`config.mk`:
```
export PLATFORM = ihp-sg13g2
export DESIGN_NAME = reg_file
export DESIGN_NICKNAME = d
export VERILOG_FILES = /design/src/rtl/reg_file.sv
export SDC_FILE = /design/constraint.sdc
export NUM_CORES = 2
export LEC_CHECK = 0
export BUFFER_PORTS_ARGS = -buffer_cell sg13g2_buf_2
export CAP_MARGIN = 15
export CORE_MARGIN = 18
export CORE_UTILIZATION = 35
export DETAILED_ROUTE_END_ITERATION = 10
export GPL_ROUTABILITY_DRIVEN = 0
export GPL_TIMING_DRIVEN = 1
export PLACE_DENSITY = 0.58
export SYNTH_ARGS = -nofsm -noshare
export SYNTH_HDL_FRONTEND = slang
export SYNTH_SLANG_ARGS = --single-unit
```
`constraint.sdc`:
```
create_clock -name clk -period 1.7 [get_ports clk]
set_input_delay 0.17 -clock clk [delete_from_list [all_inputs] [get_ports clk]]
set_output_delay 0.17 -clock clk [all_outputs]
set_load 0.1 [all_outputs]
```
`src/rtl/reg_file.sv`:
```
// reg_file: 2**ADDR_W x DATA_W register file, one write port, two
// registered read ports with write-first bypass.
//
// Ports:
//   clk    : rising-edge clock for all state
//   rst    : asynchronous reset, active low
//   EN     : global enable; when low nothing changes
//   WR     : write request, reg[sel_i1] <= Ip1
//   RD     : read request, Op1/Op2 <= reg[sel_o1]/reg[sel_o2]
//   Ip1    : write data
//   sel_i1 : write address
//   sel_o1 : read address, port 1
//   sel_o2 : read address, port 2
//   Op1    : registered read data, port 1
//   Op2    : registered read data, port 2
//
// Option macro REGFILE_ZERO_REG_EN: register 0 is hardwired to zero.
module reg_file #(
   parameter int DATA_W = 32,
   parameter int ADDR_W = 5
) (
   input  logic              clk,
   input  logic              rst,
   input  logic              EN,
   input  logic              WR,
   input  logic              RD,
   input  logic [DATA_W-1:0] Ip1,
   input  logic [ADDR_W-1:0] sel_i1,
   input  logic [ADDR_W-1:0] sel_o1,
   input  logic [ADDR_W-1:0] sel_o2,
   output logic [DATA_W-1:0] Op1,
   output logic [DATA_W-1:0] Op2
);

   localparam int DEPTH = 1 << ADDR_W;

   logic [DATA_W-1:0] regs [DEPTH];
   logic              wr_ok;
   logic [DATA_W-1:0] rd1;
   logic [DATA_W-1:0] rd2;

   // Address 0 is never written when it is the hardwired zero register.
`ifdef REGFILE_ZERO_REG_EN
   assign wr_ok = WR && (sel_i1 != '0);
`else
   assign wr_ok = WR;
`endif

   // Write-first: a read of the address being written sees Ip1.
   always_comb begin
      rd1 = regs[sel_o1];
      if (wr_ok && (sel_o1 == sel_i1)) begin
         rd1 = Ip1;
      end
`ifdef REGFILE_ZERO_REG_EN
      if (sel_o1 == '0) begin
         rd1 = '0;
      end
`endif
   end

   always_comb begin
      rd2 = regs[sel_o2];
      if (wr_ok && (sel_o2 == sel_i1)) begin
         rd2 = Ip1;
      end
`ifdef REGFILE_ZERO_REG_EN
      if (sel_o2 == '0) begin
         rd2 = '0;
      end
`endif
   end

   always_ff @(posedge clk or negedge rst) begin
      if (!rst) begin
         for (int i = 0; i < DEPTH; i++) begin
            regs[i] <= '0;
         end
      end else if (EN && wr_ok) begin
         regs[sel_i1] <= Ip1;
      end
   end

   always_ff @(posedge clk or negedge rst) begin
      if (!rst) begin
         Op1 <= '0;
         Op2 <= '0;
      end else if (EN && RD) begin
         Op1 <= rd1;
         Op2 <= rd2;
      end
   end

endmodule

```
==> results.cfg <==
[status]
status = finished with violations
failed_checks = fanout limit

[global_routing]
grt_usage_pct = 10.0
grt_pass1_vias = 41400
grt_max_degree = 17
antenna_found_initial = 5
grt.overflow.total = 0
grt_first_pass_wirelength_um = 391000

[clocking]
cts-root-buf = buf_16
cts_tree = built
cts_setup_buffers = 0
cts_resized = 0
cts.path.max_buffers = 4
clock_latency_ns = 0.44
path_clk_slew_ns = 0.03
cts_buffers = 185
htreeDepth = 5
cts_sinks = 1088

[timing]
fin_tns_setup_ns = 0
hold_violations = 0
period_share_pct = 79.4
max-slew-margin-rel_pct = 84.0
setup_viol = 0
worst_pin_slew_ns = 0.401
finalCriticalPeriod_ns = 1.35
hold_slack_ns = 0.0735
rsz0062_at_grt = no
fin_skew_ns = 0.0330
slew_viol_final = 0
clock.fmax_mhz = 741
drv_fanout = 1

[logic_synthesis]
synth_top_area_share_pct = 48.6
synthSimpleGateAreaFrac_pct = 3.79
synth_comb_area_leader = multiplexers
ys_seq_elements = 1088
ys.flop_type = dfrbpq_1
synthMuxAreaShare_pct = 34.8
synth_xor_area_share_pct = 0.132
yosysMostFrequentCell = dfrbpq_1
synth_common_cells = dfrbpq_1, mux2_1, mux4_1
synth.cell_area_um2 = 110000
synth.distinct_cells = 35
synth_area_leaders = dfrbpq_1, mux2_1, mux4_1
synth_seq_area_share_pct = 48.6
synth_compound_area_share_pct = 4.48
synth_area_leader_cell = dfrbpq_1
syn_inst = 4150
postSynthAreaPerCell_um2 = 26.4
syn-num-nets = 4202
ys_warn_count = 1

[min_path]
min_path_type = in -> reg

[placed_design]
hpwl_um = 214000
port_buffers = 115
dp_cells = 4817

[drt]
totalWireLength_um = 283000
vias = 39500
viasPerCell = 7.84
drtIter0Drc = 2569
firstDrtPassIters = 5
drc_errors = 0
drtAntennaViolNets = 0
wl_per_cell_um = 56.2

[floorplan]
io_pins = 116
coreArea_um2 = 311000
die-area_um2 = 355000
fp-row-count = 147
chipWidth_um = 596
well_tap_count = 0
start_util_pct = 35.3
die_y_um = 596

[worst_setup_path]
reg2reg_to = Op2[7]
endpoint_kind = flop
critical_path_arrival_ns = 1.64
crit_required_ns = 1.99
critPathCapture = Op2[7]
setup.worst_path.start_class = input port
r2r-start = regs[391]
reg2reg_depth = 7
crit_start = sel_o2[2]
ff2ff_setup_slack_ns = 0.41
cp_max_fo = 7
path_class = in -> reg

[power_and_ir_drop]
peakVddDrop_mv = 9.26
powerDensity_nw_per_um2 = 606
p_leak_nw = 12700

[finish]
nNetsFinal = 5084
drive_gt1_share_pct = 16.8
syn2layout_area_growth_pct = 12.8
diodes = 0
final_cells = 5038

[flow_run]
maxCapViolations = 0
per-layer routing:
layer | GRT usage [%] | wire length, um
Metal5 | 0 | 204
Metal4 | 0.604 | 11000
Metal3 | 17.0 | 131000
Metal2 | 23.1 | 141000
cells by family after synthesis:
logic type      count (synthesis)
compound gates                499
xor+xnor                       10
buf+inv                       523
flops                        1088
mux                          1562
simple gates                  468
flip-flops by register name, summed over array words and instances, names as in the netlist:
name,flops
Op1,32
Op2,32
regs,1024
critical path, stage by stage:
cell	delay (ns)
buf_2	0.09
buf_2	0.14
buf_4	0.16
buf_1	0.16
mux4_1	0.25
o21ai_1	0.15
a221oi_1	0.12
a22oi_1	0.21
buf_8	0.13
a21oi_1	0.06
repair_timing:
action / CTS / global route
setup endpoints to repair: 0 / 0
hold endpoints to repair: 79 / 4
hold buffers: 24 / 4
worst min-delay path by stage:
stage	startpoint	end	slack [ns]	depth (start not counted)
after floorplan	rst	Op1[0]	0.27	0
after global routing	Ip1[5]	regs[197]	0.007	2
after detailed placement	Op1[3]	Op1[3]	0.28	2
final	Ip1[5]	regs[197]	0.07	2
after global placement	Op1[15]	Op1[15]	0.28	2
after CTS	Ip1[4]	regs[484]	0.003	2
cells in the final DEF (no fill, tap or decap), drive strengths merged, types with 8 or more instances in the layout:
master | netlist | final
a21oi | 70 | 70
a221oi | 11 | 11
a22oi | 174 | 174
and2 | 63 | 63
buf | 517 | 1377
dfrbpq | 1088 | 1088
dlygate4sd3 | 0 | 28
mux2 | 1068 | 1068
mux4 | 494 | 494
nand2 | 73 | 73
nand2b | 207 | 207
nand3 | 23 | 23
nor2 | 52 | 52
nor2b | 28 | 28
o21ai | 238 | 238
xor2 | 8 | 8
power by group:
part / total [mW] / switching, mW / internal, mW
registers: 41.0 / 1.79 / 39.2
clock network: 24.9 / 8.32 / 16.5
logic: 9.07 / 4.09 / 4.98
through the flow:
stage	total power [mW]	utilization (%)	cell area [um^2]	worst slack (ns)
6_report	74.9	39.8	124000	0.350
5_1_grt	76.6	39.8	124000	0.361
4_1_cts	74.8	39.8	124000	0.411
3_5_place_dp	50.1	36.8	114000	-0.0771
3_3_place_gp	50.0	36.8	114000	-0.0865
2_1_floorplan	47.3	-	110000	0.567
cell type report:
cell class	instances	area, um^2
Clock buffer	193	8750
Fill cell	17800	187000
Inverter	6	39.9
Multi-Input combinational cell	2539	47400
Sequential cell	1088	53300
Timing Repair Buffer	1212	14200
(Power assumes the default switching activity.)
